The PDK used here is IHP SG13G2 with a modified .lib file: the timing, capacitance and power values were changed, while the .lef, .gds and wire RC files are unchanged. All results below are for the modified .lib, and differ from what the original PDK gives.

--- src/rtl/alu_pkg.sv ---
// ALU opcode encoding and default datapath width shared by alu_unit and alu_muldiv.
package alu_pkg;

  localparam int ALU_WIDTH = 32;

  typedef enum logic [3:0] {
    ALU_ADD = 4'b0001,
    ALU_SUB = 4'b0010,
    ALU_MUL = 4'b0101,
    ALU_DIV = 4'b0110,
    ALU_OR  = 4'b0111,
    ALU_AND = 4'b1000,
    ALU_XOR = 4'b1001,
    ALU_SLL = 4'b1010,
    ALU_SRL = 4'b1011,
    ALU_SLT = 4'b1100
  } alu_op_e;

endpackage

--- src/rtl/alu_muldiv.sv ---
// Unsigned multiply/divide unit with the MIPS-style Hi/Lo/remain registers.
// Divide by zero yields quotient all-ones and remainder = rda, without trapping.
module alu_muldiv
  import alu_pkg::*;
#(
  parameter int WIDTH = ALU_WIDTH
) (
  input  logic             clk,
  input  logic             rst,
  input  logic [WIDTH-1:0] rda,
  input  logic [WIDTH-1:0] rdx,
  input  logic [3:0]       alu_decode,
  output logic [WIDTH-1:0] mul_lo,
  output logic [WIDTH-1:0] quot,
  output logic [WIDTH-1:0] Hi,
  output logic [WIDTH-1:0] Lo,
  output logic [WIDTH-1:0] remain
);

  logic [2*WIDTH-1:0] product;
  logic [WIDTH-1:0]   rem;

  // Full-width product plus quotient/remainder, with the divide-by-zero substitution.
  always_comb begin
    product = {{WIDTH{1'b0}}, rda} * {{WIDTH{1'b0}}, rdx};
    if (rdx == '0) begin
      quot = '1;
      rem  = rda;
    end else begin
      quot = rda / rdx;
      rem  = rda % rdx;
    end
  end

  assign mul_lo = product[WIDTH-1:0];

  // Capture MUL/DIV results; every other opcode leaves the registers alone.
  always_ff @(posedge clk or posedge rst) begin
    if (rst) begin
      Hi     <= '0;
      Lo     <= '0;
      remain <= '0;
    end else if (alu_decode == ALU_MUL) begin
      Hi <= product[2*WIDTH-1:WIDTH];
      Lo <= product[WIDTH-1:0];
    end else if (alu_decode == ALU_DIV) begin
      Hi     <= rem;
      Lo     <= quot;
      remain <= rem;
    end
  end

endmodule

--- src/rtl/alu_unit.sv ---
// 32-bit integer ALU: combinational result/zero, registered Hi/Lo/remain.
// Optional signed-overflow output enabled by defining ALU_OVF_EN.
module alu_unit
  import alu_pkg::*;
#(
  parameter int WIDTH = ALU_WIDTH
) (
  input  logic             clk,
  input  logic             rst,
  input  logic [WIDTH-1:0] rda,
  input  logic [WIDTH-1:0] rdx,
  input  logic [3:0]       alu_decode,
  output logic [WIDTH-1:0] result,
  output logic             zero,
  output logic [WIDTH-1:0] Hi,
  output logic [WIDTH-1:0] Lo,
  output logic [WIDTH-1:0] remain
`ifdef ALU_OVF_EN
  ,
  output logic             ovf
`endif
);

  localparam int SHW = $clog2(WIDTH);

  logic [WIDTH-1:0] sum;
  logic [WIDTH-1:0] diff;
  logic [WIDTH-1:0] mul_lo;
  logic [WIDTH-1:0] quot;
  logic [SHW-1:0]   shamt;
  logic             slt;

  assign sum   = rda + rdx;
  assign diff  = rda - rdx;
  assign shamt = rdx[SHW-1:0];
  assign slt   = $signed(rda) < $signed(rdx);

  alu_muldiv #(.WIDTH(WIDTH)) u_muldiv (
    .clk        (clk),
    .rst        (rst),
    .rda        (rda),
    .rdx        (rdx),
    .alu_decode (alu_decode),
    .mul_lo     (mul_lo),
    .quot       (quot),
    .Hi         (Hi),
    .Lo         (Lo),
    .remain     (remain)
  );

  // Result select; unassigned opcodes drive zero.
  always_comb begin
    result = '0;
    case (alu_decode)
      ALU_ADD: result = sum;
      ALU_SUB: result = diff;
      ALU_MUL: result = mul_lo;
      ALU_DIV: result = quot;
      ALU_OR:  result = rda | rdx;
      ALU_AND: result = rda & rdx;
      ALU_XOR: result = rda ^ rdx;
      ALU_SLL: result = rda << shamt;
      ALU_SRL: result = rda >> shamt;
      ALU_SLT: result = {{(WIDTH-1){1'b0}}, slt};
      default: result = '0;
    endcase
  end

  assign zero = (result == '0);

`ifdef ALU_OVF_EN
  // Two's-complement overflow, only meaningful for ADD and SUB.
  always_comb begin
    ovf = 1'b0;
    if (alu_decode == ALU_ADD)
      ovf = (rda[WIDTH-1] == rdx[WIDTH-1]) && (sum[WIDTH-1] != rda[WIDTH-1]);
    else if (alu_decode == ALU_SUB)
      ovf = (rda[WIDTH-1] != rdx[WIDTH-1]) && (diff[WIDTH-1] != rda[WIDTH-1]);
  end
`endif

endmodule

--- config.mk ---
export PLATFORM = ihp-sg13g2
export DESIGN_NAME = alu_unit
export DESIGN_NICKNAME = d
export VERILOG_FILES = /design/src/rtl/alu_pkg.sv /design/src/rtl/alu_muldiv.sv /design/src/rtl/alu_unit.sv
export SDC_FILE = /design/constraint.sdc
export NUM_CORES = 2
export LEC_CHECK = 0
export BUFFER_PORTS_ARGS = -buffer_cell sg13g2_buf_2
export CAP_MARGIN = 20
export CELL_PAD_IN_SITES_DETAIL_PLACEMENT = 1
export CELL_PAD_IN_SITES_GLOBAL_PLACEMENT = 1
export CORE_MARGIN = 20
export CORE_UTILIZATION = 30
export CTS_CLUSTER_SIZE = 4
export DETAILED_ROUTE_END_ITERATION = 8
export LIB_FILES = /design/modified/sg13g2_stdcell_typ_1p20V_25C.lib
export MAX_ROUTING_LAYER = Metal4
export PLACE_DENSITY = 0.56
export SLEW_MARGIN = 20
export SYNTH_ARGS = -nofsm -noshare
export SYNTH_HDL_FRONTEND = slang
export SYNTH_SLANG_ARGS = --single-unit
--- constraint.sdc ---
create_clock -name clk -period 92 [get_ports clk]
set_clock_uncertainty 0.15 [all_clocks]
set_input_delay 9.2 -clock clk [delete_from_list [all_inputs] [get_ports clk]]
set_output_delay 9.2 -clock clk [all_outputs]
set_load 0.03 [all_outputs]
--- ihp-sg13g2_excerpts/config.mk ---
# Excerpt of ihp-sg13g2/config.mk
# A value set with ?= is a default, which the design's own settings replace.
export DONT_USE_CELLS += \
sg13g2_lgcp_1 \
sg13g2_sighold \
sg13g2_slgcp_1 \
sg13g2_dfrbp_2
export IO_PLACER_V ?= Metal2
export IO_PLACER_H ?= Metal3
export MIN_ROUTING_LAYER    ?= Metal2
export MAX_ROUTING_LAYER    ?= Metal5
--- ihp-sg13g2_excerpts/tech.lef ---
# Excerpt of ihp-sg13g2/lef/sg13g2_tech.lef
LAYER Metal1
  TYPE ROUTING ;
  DIRECTION HORIZONTAL ;
  PITCH 0.42 ;
  WIDTH 0.16 ;
END Metal1
LAYER Metal2
  TYPE ROUTING ;
  DIRECTION VERTICAL ;
  PITCH 0.48 ;
  WIDTH 0.20 ;
END Metal2
LAYER Metal3
  TYPE ROUTING ;
  DIRECTION HORIZONTAL ;
  PITCH 0.42 ;
  WIDTH 0.20 ;
END Metal3
LAYER Metal4
  TYPE ROUTING ;
  DIRECTION VERTICAL ;
  PITCH 0.48 ;
  WIDTH 0.20 ;
END Metal4
LAYER Metal5
  TYPE ROUTING ;
  DIRECTION HORIZONTAL ;
  PITCH 0.42 ;
  WIDTH 0.20 ;
END Metal5
# Excerpt of ihp-sg13g2/lef/sg13g2_stdcell.lef
SITE CoreSite
  CLASS CORE ;
  SIZE 0.48 BY 3.78 ;
END CoreSite
--- ihp-sg13g2_excerpts/setRC.tcl ---
# Excerpt of ihp-sg13g2/setRC.tcl
# kohm/um and pF/um, for estimates until the routed wires are extracted.
set_layer_rc -layer Metal2 -resistance 2.53519E-03 -capacitance 1.69121E-04
set_layer_rc -layer Metal3 -resistance 1.54329E-03 -capacitance 1.82832E-04
set_layer_rc -layer Metal4 -resistance 6.31424E-04 -capacitance 1.66454E-04
set_layer_rc -layer Metal5 -resistance 6.84051E-04 -capacitance 8.57431E-05
set_wire_rc -signal -resistance 2.07259E-03 -capacitance 1.73072E-04
set_wire_rc -clock -resistance 2.48603E-03 -capacitance 1.44812E-04
--- ihp-sg13g2_excerpts/modified/cells.lib ---
/* modified .lib: these are not the original PDK's values */
/* An excerpt, not the whole library; the values are the modified ones that the flow read. It holds,
   for a selection of cell families, the type with the most total area after synthesis. It also
   covers part of the worst setup path after synthesis. Some of that path's arcs have their delay
   table, with only the index points near the path's slews and loads. Of an arc's conditions, only
   those that set its delay on the path are kept. Further tables are examples, with their first few
   index points only. Other cells, attributes and tables are omitted. */
/* /design/modified/sg13g2_stdcell_typ_1p20V_25C.lib (modified) */
library (sg13g2_stdcell_typ_1p20V_25C) {
  delay_model : table_lookup;
  capacitive_load_unit (1,pf);
  leakage_power_unit : "1pW";
  time_unit : "1ns";
  voltage_unit : "1V";
  nom_voltage : 1.2;
  power_lut_template (POWER_7x7ds1) {
    variable_1 : input_transition_time;
    variable_2 : total_output_net_capacitance;
  }
  lu_table_template (TIMING_DELAY_7x7ds1) {
    variable_1 : input_net_transition;
    variable_2 : total_output_net_capacitance;
  }
  cell (sg13g2_a21oi_1) {
    area : 9.072;
    cell_leakage_power : 138.517;
    pin (Y) {
      direction : "output";
      function : "!((A1*A2)+B1)";
      max_capacitance : 0.3;
    }
    pin (A1) {
      direction : "input";
      capacitance : 0.00220016;
      rise_capacitance : 0.00217972;
      fall_capacitance : 0.0022206;
    }
    pin (A2) {
      direction : "input";
      capacitance : 0.00222613;
      rise_capacitance : 0.00225995;
      fall_capacitance : 0.00219231;
    }
    pin (B1) {
      direction : "input";
      capacitance : 0.00210115;
      rise_capacitance : 0.00215262;
      fall_capacitance : 0.00204969;
    }
  }
  cell (sg13g2_a221oi_1) {
    area : 14.5152;
    pin (Y) {
      direction : "output";
      function : "!((A1*A2)+(B1*B2)+C1)";
      max_capacitance : 0.3;
      timing () {
        related_pin : "B2";
        timing_sense : negative_unate;
        timing_type : combinational;
        when : "(A1 * !A2 * B1 * !C1)";
        cell_rise (TIMING_DELAY_7x7ds1) {
          index_1 ("0.0186, 0.0966");
          index_2 ("0.001, 0.0234");
          values ( \
            "0.14061, 0.402039", \
            "0.17851, 0.442243" \
          );
        }
      }
    }
    pin (A1) {
      direction : "input";
      capacitance : 0.00216558;
      rise_capacitance : 0.00214711;
      fall_capacitance : 0.00218405;
    }
    pin (A2) {
      direction : "input";
      capacitance : 0.0021918;
      rise_capacitance : 0.00222705;
      fall_capacitance : 0.00215656;
    }
    pin (B1) {
      direction : "input";
      capacitance : 0.00213491;
      rise_capacitance : 0.00212883;
      fall_capacitance : 0.00214098;
    }
    pin (B2) {
      direction : "input";
      capacitance : 0.00220503;
      rise_capacitance : 0.00225223;
      fall_capacitance : 0.00215784;
    }
    pin (C1) {
      direction : "input";
      capacitance : 0.00208481;
      rise_capacitance : 0.00214136;
      fall_capacitance : 0.00202825;
    }
  }
  cell (sg13g2_and2_1) {
    area : 9.072;
    cell_leakage_power : 149.995;
    pin (X) {
      direction : "output";
      function : "(A*B)";
      max_capacitance : 0.3;
      timing () {
        related_pin : "A";
        timing_sense : positive_unate;
        timing_type : combinational;
        cell_rise (TIMING_DELAY_7x7ds1) {
          index_1 ("0.0186, 0.0966, 0.174");
          index_2 ("0.001, 0.0234");
          values ( \
            "0.0702754, 0.143187", \
            "0.104396, 0.17834", \
            "0.126788, 0.201607" \
          );
        }
      }
    }
    pin (A) {
      direction : "input";
      capacitance : 0.0019832;
      rise_capacitance : 0.00198461;
      fall_capacitance : 0.00198178;
    }
    pin (B) {
      direction : "input";
      capacitance : 0.00197817;
      rise_capacitance : 0.00201981;
      fall_capacitance : 0.00193654;
    }
  }
  cell (sg13g2_buf_1) {
    area : 7.2576;
    cell_leakage_power : 142.309;
    pin (X) {
      direction : "output";
      function : "A";
      max_capacitance : 0.3;
    }
    pin (A) {
      direction : "input";
      capacitance : 0.00172018;
      rise_capacitance : 0.00174247;
      fall_capacitance : 0.00169788;
    }
  }
  cell (sg13g2_buf_2) {
    area : 9.072;
    pin (X) {
      direction : "output";
      function : "A";
      max_capacitance : 0.6;
      timing () {
        related_pin : "A";
        timing_sense : positive_unate;
        timing_type : combinational;
        cell_rise (TIMING_DELAY_7x7ds1) {
          index_1 ("0.0186, 0.0966, 0.174");
          index_2 ("0.001, 0.0468, 0.078");
          values ( \
            "0.0504615, 0.113582, 0.15297", \
            "0.0841576, 0.148251, 0.187596", \
            "0.10596, 0.171386, 0.210792" \
          );
        }
      }
    }
    pin (A) {
      direction : "input";
      capacitance : 0.00199064;
      rise_capacitance : 0.00202388;
      fall_capacitance : 0.0019574;
    }
  }
  cell (sg13g2_dfrbpq_1) {
    area : 48.9888;
    cell_leakage_power : 520.726;
    pin (Q) {
      direction : "output";
      function : "IQ";
      max_capacitance : 0.3;
      timing () {
        related_pin : "CLK";
        timing_sense : non_unate;
        timing_type : rising_edge;
        cell_rise (TIMING_DELAY_7x7ds1) {
          index_1 ("0.0186, 0.0966, 0.174");
          index_2 ("0.001, 0.0234");
          values ( \
            "0.211021, 0.299101", \
            "0.261742, 0.350598", \
            "0.296395, 0.385088" \
          );
        }
      }
    }
    pin (CLK) {
      direction : "input";
      capacitance : 0.00252041;
      rise_capacitance : 0.00270211;
      fall_capacitance : 0.00230842;
    }
    pin (D) {
      direction : "input";
      capacitance : 0.00129185;
      rise_capacitance : 0.00128267;
      fall_capacitance : 0.00130105;
    }
    pin (RESET_B) {
      direction : "input";
      capacitance : 0.00462886;
      rise_capacitance : 0.0046379;
      fall_capacitance : 0.00462133;
    }
    ff (IQ,IQN) {
      clear : "RESET_B'";
      clocked_on : "CLK";
      next_state : "D";
    }
  }
  cell (sg13g2_inv_1) {
    area : 5.4432;
    cell_leakage_power : 114.666;
    pin (Y) {
      direction : "output";
      function : "!(A)";
      max_capacitance : 0.3;
      timing () {
        related_pin : "A";
        timing_sense : negative_unate;
        timing_type : combinational;
        cell_rise (TIMING_DELAY_7x7ds1) {
          index_1 ("0.0186, 0.0966");
          index_2 ("0.001, 0.0234, 0.039");
          values ( \
            "0.0298188, 0.123101, 0.185799", \
            "0.0577584, 0.1847, 0.249896" \
          );
        }
      }
    }
    pin (A) {
      direction : "input";
      capacitance : 0.0028101;
      rise_capacitance : 0.00286082;
      fall_capacitance : 0.0027594;
    }
  }
  cell (sg13g2_mux2_1) {
    area : 18.144;
    cell_leakage_power : 376.899;
    pin (X) {
      direction : "output";
      function : "(!S*A0)+(S*A1)";
      max_capacitance : 0.3;
      timing () {
        related_pin : "A0";
        timing_sense : positive_unate;
        timing_type : combinational;
        cell_rise (TIMING_DELAY_7x7ds1) {
          index_1 ("0.0186, 0.0966");
          index_2 ("0.001, 0.0234");
          values ( \
            "0.0855388, 0.162", \
            "0.12399, 0.200812" \
          );
        }
      }
    }
    pin (A0) {
      direction : "input";
      capacitance : 0.00180736;
      rise_capacitance : 0.00183496;
      fall_capacitance : 0.00177975;
    }
    pin (A1) {
      direction : "input";
      capacitance : 0.001875;
      rise_capacitance : 0.00190249;
      fall_capacitance : 0.00184751;
    }
    pin (S) {
      direction : "input";
      capacitance : 0.0032827;
      rise_capacitance : 0.00331278;
      fall_capacitance : 0.00325262;
    }
  }
  cell (sg13g2_nand2_1) {
    area : 7.2576;
    cell_leakage_power : 93.4324;
    pin (Y) {
      direction : "output";
      function : "!(A*B)";
      max_capacitance : 0.3;
      timing () {
        related_pin : "A";
        timing_sense : negative_unate;
        timing_type : combinational;
        cell_fall (TIMING_DELAY_7x7ds1) {
          index_1 ("0.0186, 0.0966");
          index_2 ("0.001, 0.0234, 0.039");
          values ( \
            "0.0274359, 0.112969, 0.170974", \
            "0.0481674, 0.150695, 0.209461" \
          );
        }
      }
      internal_power () {
        related_pin : "B";
        rise_power (POWER_7x7ds1) {
          index_1 ("0.0186, 0.0966, 0.174");
          index_2 ("0.001, 0.0234");
          values ( \
            "0.00272377, 0.00292979", \
            "0.00251076, 0.00273971", \
            "0.00267321, 0.0026536" \
          );
        }
      }
    }
    pin (A) {
      direction : "input";
      capacitance : 0.00285707;
      rise_capacitance : 0.00289836;
      fall_capacitance : 0.00281578;
    }
    pin (B) {
      direction : "input";
      capacitance : 0.00294834;
      rise_capacitance : 0.00306507;
      fall_capacitance : 0.0028316;
    }
  }
  cell (sg13g2_nor2_1) {
    area : 7.2576;
    cell_leakage_power : 116.093;
    pin (Y) {
      direction : "output";
      function : "!(A+B)";
      max_capacitance : 0.3;
    }
    pin (A) {
      direction : "input";
      capacitance : 0.00212848;
      rise_capacitance : 0.00210853;
      fall_capacitance : 0.00214843;
    }
    pin (B) {
      direction : "input";
      capacitance : 0.00204334;
      rise_capacitance : 0.00209494;
      fall_capacitance : 0.00199174;
    }
  }
  cell (sg13g2_nor3_1) {
    area : 9.072;
    pin (Y) {
      direction : "output";
      function : "!(A+B+C)";
      max_capacitance : 0.3;
      timing () {
        related_pin : "A";
        timing_sense : negative_unate;
        timing_type : combinational;
        cell_fall (TIMING_DELAY_7x7ds1) {
          index_1 ("0.0186, 0.0966");
          index_2 ("0.001, 0.0234");
          values ( \
            "0.0300271, 0.0849957", \
            "0.0637262, 0.135727" \
          );
        }
      }
    }
    pin (A) {
      direction : "input";
      capacitance : 0.00210769;
      rise_capacitance : 0.00207909;
      fall_capacitance : 0.00213627;
    }
    pin (B) {
      direction : "input";
      capacitance : 0.00211558;
      rise_capacitance : 0.00210885;
      fall_capacitance : 0.00212232;
    }
    pin (C) {
      direction : "input";
      capacitance : 0.00202913;
      rise_capacitance : 0.00208333;
      fall_capacitance : 0.00197494;
    }
  }
  cell (sg13g2_nor4_2) {
    area : 21.7728;
    pin (Y) {
      direction : "output";
      function : "!(A+B+C+D)";
      max_capacitance : 0.6;
      timing () {
        related_pin : "A";
        timing_sense : negative_unate;
        timing_type : combinational;
        cell_rise (TIMING_DELAY_7x7ds1) {
          index_1 ("0.0186, 0.0966, 0.174");
          index_2 ("0.001, 0.0468, 0.078");
          values ( \
            "0.1201, 0.417003, 0.616134", \
            "0.147593, 0.44509, 0.644935", \
            "0.165579, 0.466186, 0.666258" \
          );
        }
      }
    }
    pin (A) {
      direction : "input";
      capacitance : 0.00403122;
      rise_capacitance : 0.00398464;
      fall_capacitance : 0.00407778;
    }
    pin (B) {
      direction : "input";
      capacitance : 0.00400201;
      rise_capacitance : 0.00398987;
      fall_capacitance : 0.00401415;
    }
    pin (C) {
      direction : "input";
      capacitance : 0.00397044;
      rise_capacitance : 0.0039901;
      fall_capacitance : 0.00395078;
    }
    pin (D) {
      direction : "input";
      capacitance : 0.00387378;
      rise_capacitance : 0.00400308;
      fall_capacitance : 0.00374448;
    }
  }
  cell (sg13g2_o21ai_1) {
    area : 9.072;
    cell_leakage_power : 136.771;
    pin (Y) {
      direction : "output";
      function : "!((A1+A2)*B1)";
      max_capacitance : 0.3;
      timing () {
        related_pin : "A2";
        timing_sense : negative_unate;
        timing_type : combinational;
        cell_rise (TIMING_DELAY_7x7ds1) {
          index_1 ("0.0186, 0.0966");
          index_2 ("0.001, 0.0234, 0.039");
          values ( \
            "0.0625777, 0.231509, 0.346398", \
            "0.0940502, 0.269631, 0.384896" \
          );
        }
      }
      internal_power () {
        related_pin : "B1";
        rise_power (POWER_7x7ds1) {
          index_1 ("0.0186, 0.0966, 0.174");
          index_2 ("0.001, 0.0234, 0.039");
          values ( \
            "0.00189875, 0.00247455, 0.002466", \
            "0.0017268, 0.00220992, 0.00225361", \
            "0.00189305, 0.00204774, 0.00220062" \
          );
        }
      }
    }
    pin (A1) {
      direction : "input";
      capacitance : 0.00242752;
      rise_capacitance : 0.00249421;
      fall_capacitance : 0.00236082;
    }
    pin (A2) {
      direction : "input";
      capacitance : 0.00240523;
      rise_capacitance : 0.00253983;
      fall_capacitance : 0.00227064;
    }
    pin (B1) {
      direction : "input";
      capacitance : 0.00231093;
      rise_capacitance : 0.00237573;
      fall_capacitance : 0.00224614;
    }
  }
  cell (sg13g2_or2_1) {
    area : 9.072;
    cell_leakage_power : 182.683;
    pin (X) {
      direction : "output";
      function : "(A+B)";
      max_capacitance : 0.3;
    }
    pin (A) {
      direction : "input";
      capacitance : 0.00214781;
      rise_capacitance : 0.00213959;
      fall_capacitance : 0.00215603;
    }
    pin (B) {
      direction : "input";
      capacitance : 0.00199849;
      rise_capacitance : 0.0020436;
      fall_capacitance : 0.00195338;
    }
  }
  cell (sg13g2_or4_1) {
    area : 14.5152;
    pin (X) {
      direction : "output";
      function : "(A+B+C+D)";
      max_capacitance : 0.3;
      timing () {
        related_pin : "A";
        timing_sense : positive_unate;
        timing_type : combinational;
        cell_fall (TIMING_DELAY_7x7ds1) {
          index_1 ("0.0186, 0.0966, 0.174");
          index_2 ("0.001, 0.0234");
          values ( \
            "0.160239, 0.235031", \
            "0.182759, 0.257532", \
            "0.199003, 0.274315" \
          );
        }
      }
    }
    pin (A) {
      direction : "input";
      capacitance : 0.00225143;
      rise_capacitance : 0.00226289;
      fall_capacitance : 0.00223997;
    }
    pin (B) {
      direction : "input";
      capacitance : 0.00217252;
      rise_capacitance : 0.00220306;
      fall_capacitance : 0.00214199;
    }
    pin (C) {
      direction : "input";
      capacitance : 0.00214402;
      rise_capacitance : 0.00218837;
      fall_capacitance : 0.00209968;
    }
    pin (D) {
      direction : "input";
      capacitance : 0.00207259;
      rise_capacitance : 0.00216332;
      fall_capacitance : 0.00198187;
    }
  }
  cell (sg13g2_xnor2_1) {
    area : 14.5152;
    cell_leakage_power : 370.057;
    pin (Y) {
      direction : "output";
      function : "!(A^B)";
      max_capacitance : 0.3;
      timing () {
        related_pin : "A";
        timing_sense : non_unate;
        timing_type : combinational;
        cell_rise (TIMING_DELAY_7x7ds1) {
          index_1 ("0.0186, 0.0966, 0.174");
          index_2 ("0.001, 0.0234, 0.039");
          values ( \
            "0.0777864, 0.266573, 0.395176", \
            "0.117171, 0.312574, 0.441697", \
            "0.141637, 0.352305, 0.482543" \
          );
        }
      }
      internal_power () {
        related_pin : "B";
        rise_power (POWER_7x7ds1) {
          index_1 ("0.0186, 0.0966");
          index_2 ("0.001, 0.0234");
          values ( \
            "0.0112161, 0.0111695", \
            "0.0107406, 0.0109629" \
          );
        }
      }
    }
    pin (A) {
      direction : "input";
      capacitance : 0.00466609;
      rise_capacitance : 0.00469363;
      fall_capacitance : 0.00463854;
    }
    pin (B) {
      direction : "input";
      capacitance : 0.0042233;
      rise_capacitance : 0.00424098;
      fall_capacitance : 0.00420562;
    }
  }
}
Results with the modified .lib:
==> Word-level counts from Yosys, hierarchy flattened <==
Index checks and enable logic that the tools add are counted.
{ "word_totals": {"wordCells": 36, "in_bits": 70, "ff_bits": 96, "output_inout_bits": 129} }
{ "op_classes": {"n_eq_ne": 10, "shift": 2, "order_cmp": 1, "bitwise": 4, "muxes": 7, "div_mod_pow": 2, "n_mul": 1, "n_reduce_logical": 4, "addsub": 2} }
{ "ops": {"columns": ["cell", "count"], "rows": [
  ["case mux 32 bit (10 select lines)", 1],
  ["2-to-1 mux 32 bit", 6],
  ["logical NOT 32 bit", 2],
  ["multiplier 32 x 32 -> 64 bit", 1],
  ["adder 32 bit", 1],
  ["AND 32 bit", 1],
  ["divider 32 x 32 -> 32 bit", 1],
  ["< comparator 32 bit", 1],
  ["modulo 32 x 32 -> 32 bit", 1],
  ["bitwise OR 32 bit", 1],
  ["left shift 32 x 5 -> 32 bit", 1],
  ["right shift 32 x 5 -> 32 bit", 1],
  ["subtractor 32 bit", 1],
  ["bitwise XOR 32 bit", 1],
  ["equality test 4 bit (second input constant)", 5],
  ["equality test 4 x 3 -> 1 bit (second input constant)", 3],
  ["equality test 4 x 1 -> 1 bit (second input constant)", 1],
  ["equality test 4 x 2 -> 1 bit (second input constant)", 1],
  ["AND reduction 2 bit", 1],
  ["nonzero test 2 bit", 1],
  ["inverter 1 bit", 1]
]} }

==> Depth between registers and ports, before layout <==
{ "depth": {"depth_word": 4, "ltp_mapped": 439, "mapped_depth_nobuf": 278} }

==> Modules after synthesis <==
A second synthesis with hierarchy kept.
{ "unflattened": {"cells_unflattened": 19026, "hier_area_um2": 216879.5} }
{ "by_module_without_submodules": {"columns": ["module", "instances", "cells_each", "seq_area_each_um2", "area_per_inst_um2"], "rows": [
  ["alu_muldiv", 1, 17451, 4702.9, 200394.4],
  ["alu_unit", 1, 1575, 0.0, 16485.1]
]} }

==> Worst setup path after synthesis <==
Ideal clock, no wire load.
{ "synth_timing": {"path_kind": "in2out", "start": "input rdx[15]", "end": "output zero", "cell_stages": 402, "path_slack_ns": 29.933, "arrival_time_ns": 52.717, "path_cell_list": "buf_8 -> nor4_2 -> buf_4 -> nand4_1 -> buf_4 -> or4_1 -> a221oi_1 -> buf_2 -> a221oi_1 -> buf_8 -> a221oi_1 -> nor4_2 -> buf_4 -> and3_2 -> buf_8 -> xnor2_1 -> or4_1 -> buf_8 -> [366 not listed] -> buf_8 -> a21oi_2 -> o21ai_1 -> nand3_1 -> a221oi_1 -> nor4_1 -> a21oi_2 -> a221oi_1 -> nor3_2 -> buf_8 -> o21ai_1 -> nand2_1 -> a21oi_2 -> buf_8 -> buf_8 -> nor3_1 -> nand2b_1 -> nor4_1"} }
{ "synth_via": {"elab_chain_len": 4, "word_cells_on_any_way": 12, "cone_classes": "2 x add/sub; 1 x mul; 1 x div; 1 x order compare; 2 x mux; 3 x bitwise; 2 x reduce/logical"} }
{ "synth_lines": {"columns": ["element", "line_no", "text"], "rows": [
  ["start, declared", "alu_unit.sv:11", "input logic [WIDTH-1:0] rdx,"],
  ["divider 32 x 32 -> 32 bit / logical NOT 32 bit (equally long branches)", "alu_muldiv.sv:30, alu_muldiv.sv:26", null],
  ["2-to-1 mux 32 bit", "alu_muldiv.sv:26", "if (rdx == '0) begin"],
  ["case mux 32 bit (10 select lines) (*)", "alu_unit.sv:54", "case (alu_decode)"],
  ["named net result[0]", "alu_unit.sv:13", "output logic [WIDTH-1:0] result,"],
  ["logical NOT 32 bit (*)", "alu_unit.sv:69", "assign zero = (result == '0);"],
  ["end, declared", "alu_unit.sv:14", "output logic zero,"]
]} }
The timed path passes the listed nets; every way through them passes the cells marked *.

==> Worst setup path in the final report <==
{ "layout_timing": {"start": "input rdx[4]", "end": "output zero"} }
{ "layout_via": {"elab_chain_len": 4, "word_cells_on_any_way": 14, "cone_classes": "2 x add/sub; 1 x mul; 1 x div; 1 x order compare; 2 x shift; 2 x mux; 3 x bitwise; 2 x reduce/logical"} }
{ "layout_lines": {"columns": ["element", "line_no"], "rows": [
  ["divider 32 x 32 -> 32 bit / logical NOT 32 bit (equally long branches)", "alu_muldiv.sv:30, alu_muldiv.sv:26"],
  ["2-to-1 mux 32 bit", "alu_muldiv.sv:26"],
  ["case mux 32 bit (10 select lines) (*)", "alu_unit.sv:54"],
  ["logical NOT 32 bit (*)", "alu_unit.sv:69"]
]} }
Mark *: on every way between the ends. The rest lies on a longest branch, timed or not.

==> Use of the excerpt's cells after synthesis <==
{ "synth_cell_usage": {"columns": ["cell", "count", "area_um2"], "rows": [
  ["xnor2_1", 2444, 35475.1],
  ["nand2_1", 2729, 19806.0],
  ["o21ai_1", 1963, 17808.3],
  ["a21oi_1", 1400, 12700.8],
  ["nor2_1", 1660, 12047.6],
  ["buf_1", 1351, 9805.0],
  ["and2_1", 591, 5361.6],
  ["a221oi_1", 349, 5065.8],
  ["dfrbpq_1", 96, 4702.9],
  ["or2_1", 490, 4445.3],
  ["buf_2", 443, 4018.9],
  ["mux2_1", 188, 3411.1],
  ["nor3_1", 343, 3111.7],
  ["inv_1", 564, 3070.0],
  ["nor4_2", 38, 827.4],
  ["or4_1", 48, 696.7],
  ["types not in the excerpt (33)", 4115, 53994.2],
  ["total", 18812, 196348.4]
]} }

==> Cell delays on the worst setup path before layout <==
Ideal clock, no wire load.
{ "synth_path_start": {"path_kind": "in2out", "port_arrival_ns": 9.2000} }
{ "synth_arcs": {"columns": ["cell", "arc", "edges", "input_transition_ns", "fanout", "load_pF", "arc_delay_ns", "out_arrival_ns"], "rows": [
  ["buf_8", "A->X", "fall->fall", 0.0000, 8, 0.0268, 0.0569, 9.2569],
  ["nor4_2", "A->Y", "fall->rise", 0.0225, 1, 0.0029, 0.1340, 9.3909],
  ["buf_4", "A->X", "rise->rise", 0.0954, 4, 0.0109, 0.1081, 9.4990],
  ["nand4_1", "D->Y", "rise->fall", 0.0285, 1, 0.0027, 0.0908, 9.5897],
  ["buf_4", "A->X", "fall->fall", 0.0713, 7, 0.0191, 0.0903, 9.6801],
  ["or4_1", "A->X", "fall->fall", 0.0281, 2, 0.0042, 0.1735, 9.8536],
  ["a221oi_1", "B2->Y", "fall->rise", 0.0394, 1, 0.0020, 0.1627, 10.0162],
  ["buf_2", "A->X", "rise->rise", 0.1278, 3, 0.0062, 0.1003, 10.1166],
  ["a221oi_1", "B1->Y", "rise->fall", 0.0270, 1, 0.0064, 0.0946, 10.2112],
  ["buf_8", "A->X", "fall->fall", 0.1122, 7, 0.0175, 0.1000, 10.3112],
  ["a221oi_1", "B2->Y", "fall->rise", 0.0230, 1, 0.0040, 0.1776, 10.4888],
  ["nor4_2", "A->Y", "rise->fall", 0.1564, 1, 0.0027, 0.0869, 10.5757],
  ["[378 not listed]", null, null, null, null, null, null, null],
  ["a21oi_2", "B1->Y", "rise->fall", 0.1487, 2, 0.0062, 0.0753, 51.2668],
  ["a221oi_1", "C1->Y", "fall->rise", 0.0799, 1, 0.0040, 0.1386, 51.4054],
  ["nor3_2", "A->Y", "rise->fall", 0.1576, 1, 0.0064, 0.0873, 51.4927],
  ["buf_8", "A->X", "fall->fall", 0.0555, 5, 0.0136, 0.0766, 51.5693],
  ["o21ai_1", "A2->Y", "fall->rise", 0.0198, 1, 0.0029, 0.0774, 51.6467],
  ["nand2_1", "A->Y", "rise->fall", 0.0766, 1, 0.0043, 0.0572, 51.7039],
  ["a21oi_2", "A1->Y", "fall->rise", 0.0429, 1, 0.0066, 0.0882, 51.7921],
  ["buf_8", "A->X", "rise->rise", 0.0766, 4, 0.0351, 0.0878, 51.8798],
  ["buf_8", "A->X", "rise->rise", 0.0300, 10, 0.0360, 0.0676, 51.9475],
  ["nor3_1", "A->Y", "rise->fall", 0.0286, 2, 0.0044, 0.0430, 51.9904],
  ["nand2b_1", "A_N->Y", "fall->fall", 0.0331, 2, 0.0321, 0.1825, 52.1730],
  ["nor4_1", "B->Y", "fall->rise", 0.1757, 1, 0.0300, 0.5438, 52.7167]
]} }
{ "synth_capture": {"arrival_time_ns": 52.7167, "t_required_ns": 82.6500, "path_slack_ns": 29.9333} }

Results with the modified .lib:
==> reports/metrics.csv <==
metric;value;unit
status;complete, but fails checks;
violations;fanout limit;
floorplan.die.height;849;µm
slew_headroom;0.461;
crit_fanout;8;
slowest_delay;0.75;ns
path_class;primary input to primary output;
powerDensity;17.9;nW/µm²
clk_pin_slew_worst_paths;0.03;ns
postCtsSetupRepairBufs;0;
postCtsHoldBufs;0;
tritoncts;built;
viasPerCell;7.03;
synth_cells;18812;
synth-seq-area-share;0.0240;
num_rows;213;
grt_overflow;0;
grt_max_degree;17;
synthFlopType;dfrbpq_1;
fin_nets;17654;
rsz0062_at_grt;no;
post-route-cell-area;177000;µm²
clk_path_buf_depth;2;
worstRegToRegCells;2;
drv_slew;0;
ys_ff_latch;96;
portBuffers;198;
cts_resized;0;
wl_per_cell;40.4;µm
maxCapViolations;0;
post_synth_num_cell_types;49;
synthesis.nets;18882;
ant_nets;0;
peakVddDrop;2.46;mV
antenna_found_initial;30;
cp_slowest_cell;nor2_1;
fin_crit;84.22;ns
min_path_cells;2;
fin_crit_sh;0.915;
path_common_cell;a221oi_1;
drv_fanout;2;
reg2reg_to;u_muldiv.Lo[15];
track_usage;0.167;
die_w;849;µm
avgSynthCellArea;10.4;µm²
wl_metal2;341000;µm
setup-violations-final;0;
fmax;11.9;MHz
nWellTaps;0;
totalWireLength;710000;µm
nFillCells;52268;
root_buffer;buf_16;
routed-wl-metal4;43400;µm
grt_pass1_wl;997000;µm
num_vias;123735;
area_growth;-9.62;%
yosysWarningCount;1;
placed_area;177000;µm²
drive_above_1_share;0.0341;
cts_buffers;17;
drc;0;
worst_slew_pin_slew;1.35;ns
drtIter0Drc;9276;
pin_count;199;
hold_violations;0;
cp-start-kind;primary input;
dp_hpwl;620000;µm
clk_latency;0.23;ns
cts_max_level;4;
p_leak;30.0;µW
crit_arrival;74.87;ns
wl_metal3;325000;µm
gp_congestion;0.718;
min_from;u_muldiv.Lo[9];
core;651000;µm²
r2r-start;u_muldiv.Lo[15];
endpoint_kind;primary output;
die_area;721000;µm²
crit_required;82.65;ns
r2r_slack;91.05;ns
fin_setup_tns;0;ns
start_util;0.302;
cts.sinks;96;
hold_end;u_muldiv.Lo[9];
first_global_vias;120308;
drt-pass1-iter-count;5;
hold_class;register to register;
synthesis.area;196000;µm²
-- cells by family after synthesis --
kind of cell    synth area share
compound gates             0.236
simple gates               0.330
xor+xnor                   0.218
flops                     0.0240
mux                       0.0184
buf+inv                    0.174
-- area by class of cell --
cell class	instances	area, µm²	share of cell area
inverter	614	3510	0.0198
timing repair buffer	1458	10900	0.0617
multi-input combinational	15397	157000	0.887
antenna	12	65.3	0.000368
sequential	96	4700	0.0265
clock buffer	17	771	0.00435
-- stage by stage --
step / util / cells / total power, µW / hold WS (ns) / worst slack, ns
final: 0.273 / 17594 / 3170 / 0.201 / 7.78
after global routing: 0.272 / 17587 / 3450 / 0.221 / 2.14
after CTS: 0.272 / 17582 / 3170 / 0.204 / 9.48
after detailed placement: 0.271 / 17565 / 3110 / 0.192 / 9.72
after global placement: 0.271 / 17565 / 3060 / 0.188 / 11.60
after floorplan: - / 18812 / 2420 / 0.288 / 29.93
-- cells in the final DEF (no fill, tap or decap), types with 52 or more instances in the layout --
cell type	netlist	final
nand2b_1	392	392
buf_1	1351	1255
a21o_1	418	418
and3_1	97	97
nor4_1	90	90
a21oi_2	95	95
xor2_1	506	506
xnor2_1	2444	2444
nor3_1	343	343
nand4_1	169	169
and2_1	591	591
nor2_1	1660	1660
dfrbpq_1	96	96
a21oi_1	1400	1400
or2_1	490	490
inv_1	564	564
and4_1	55	55
nand3_1	432	432
a22oi_1	351	351
a221oi_1	349	349
mux2_1	188	188
nand3b_1	69	69
buf_2	443	203
nor3_2	52	52
nor2b_1	184	184
nand2_1	2729	2729
o21ai_1	1963	1963
or3_1	95	95
-- how the worst max path moves through the flow --
| stage | startpoint | endpoint | slack [ns] | depth (start not counted) |
|---|---|---|---|---|
| global placement | rdx[31] | zero | 11.60 | 284 |
| detailed placement | rdx[31] | zero | 9.72 | 286 |
| finish | rdx[4] | zero | 7.78 | 284 |
| global route | rdx[31] | zero | 2.14 | 285 |
| CTS | rdx[31] | zero | 9.48 | 286 |
| floorplan | rdx[15] | zero | 29.93 | 402 |
-- cells in the mapped netlist (52+ instances only) --
cell | number | share of area
a21o_1 | 418 | 0.027
a21oi_1 | 1400 | 0.065
a21oi_2 | 95 | 0.0070
a221oi_1 | 349 | 0.026
a22oi_1 | 351 | 0.019
and2_1 | 591 | 0.027
and3_1 | 97 | 0.0063
and4_1 | 55 | 0.0041
buf_1 | 1351 | 0.050
buf_2 | 443 | 0.020
buf_4 | 593 | 0.044
buf_8 | 282 | 0.034
dfrbpq_1 | 96 | 0.024
inv_1 | 564 | 0.016
mux2_1 | 188 | 0.017
nand2_1 | 2729 | 0.10
nand2b_1 | 392 | 0.018
nand3_1 | 432 | 0.020
nand3b_1 | 69 | 0.0045
nand4_1 | 169 | 0.0094
nor2_1 | 1660 | 0.061
nor2b_1 | 184 | 0.0085
nor3_1 | 343 | 0.016
nor3_2 | 52 | 0.0043
nor4_1 | 90 | 0.0050
o21ai_1 | 1963 | 0.091
or2_1 | 490 | 0.023
or3_1 | 95 | 0.0061
xnor2_1 | 2444 | 0.18
xor2_1 | 506 | 0.037
-- routing by layer --
| layer | GRT usage | up-vias | share of wire |
|---|---|---|---|
| Metal5 | - | - | 0 |
| Metal4 | 0.00511 | 0 | 0.061 |
| Metal3 | 0.202 | 4365 | 0.46 |
| Metal2 | 0.286 | 60530 | 0.48 |
| Metal1 | - | 58840 | - |
-- flip-flops by register name, indices dropped and copies added (netlist names) --
register         flops
u_muldiv.Lo         32
u_muldiv.Hi         32
u_muldiv.remain     32
-- power by group --
group	total (µW)	internal [µW]	switching [µW]
sequential	160	155	5.53
clock	77.9	35.0	16.0
combinational	2940	1360	1570
total	3170	1550	1590
-- critical path: cells and delay by family --
family          cells  cell delay, ns
xor+xnor           24            9.20
compound gates    162           37.48
buf+inv            10            1.69
simple gates       88           17.21
Power figures use the tool's default switching activity.
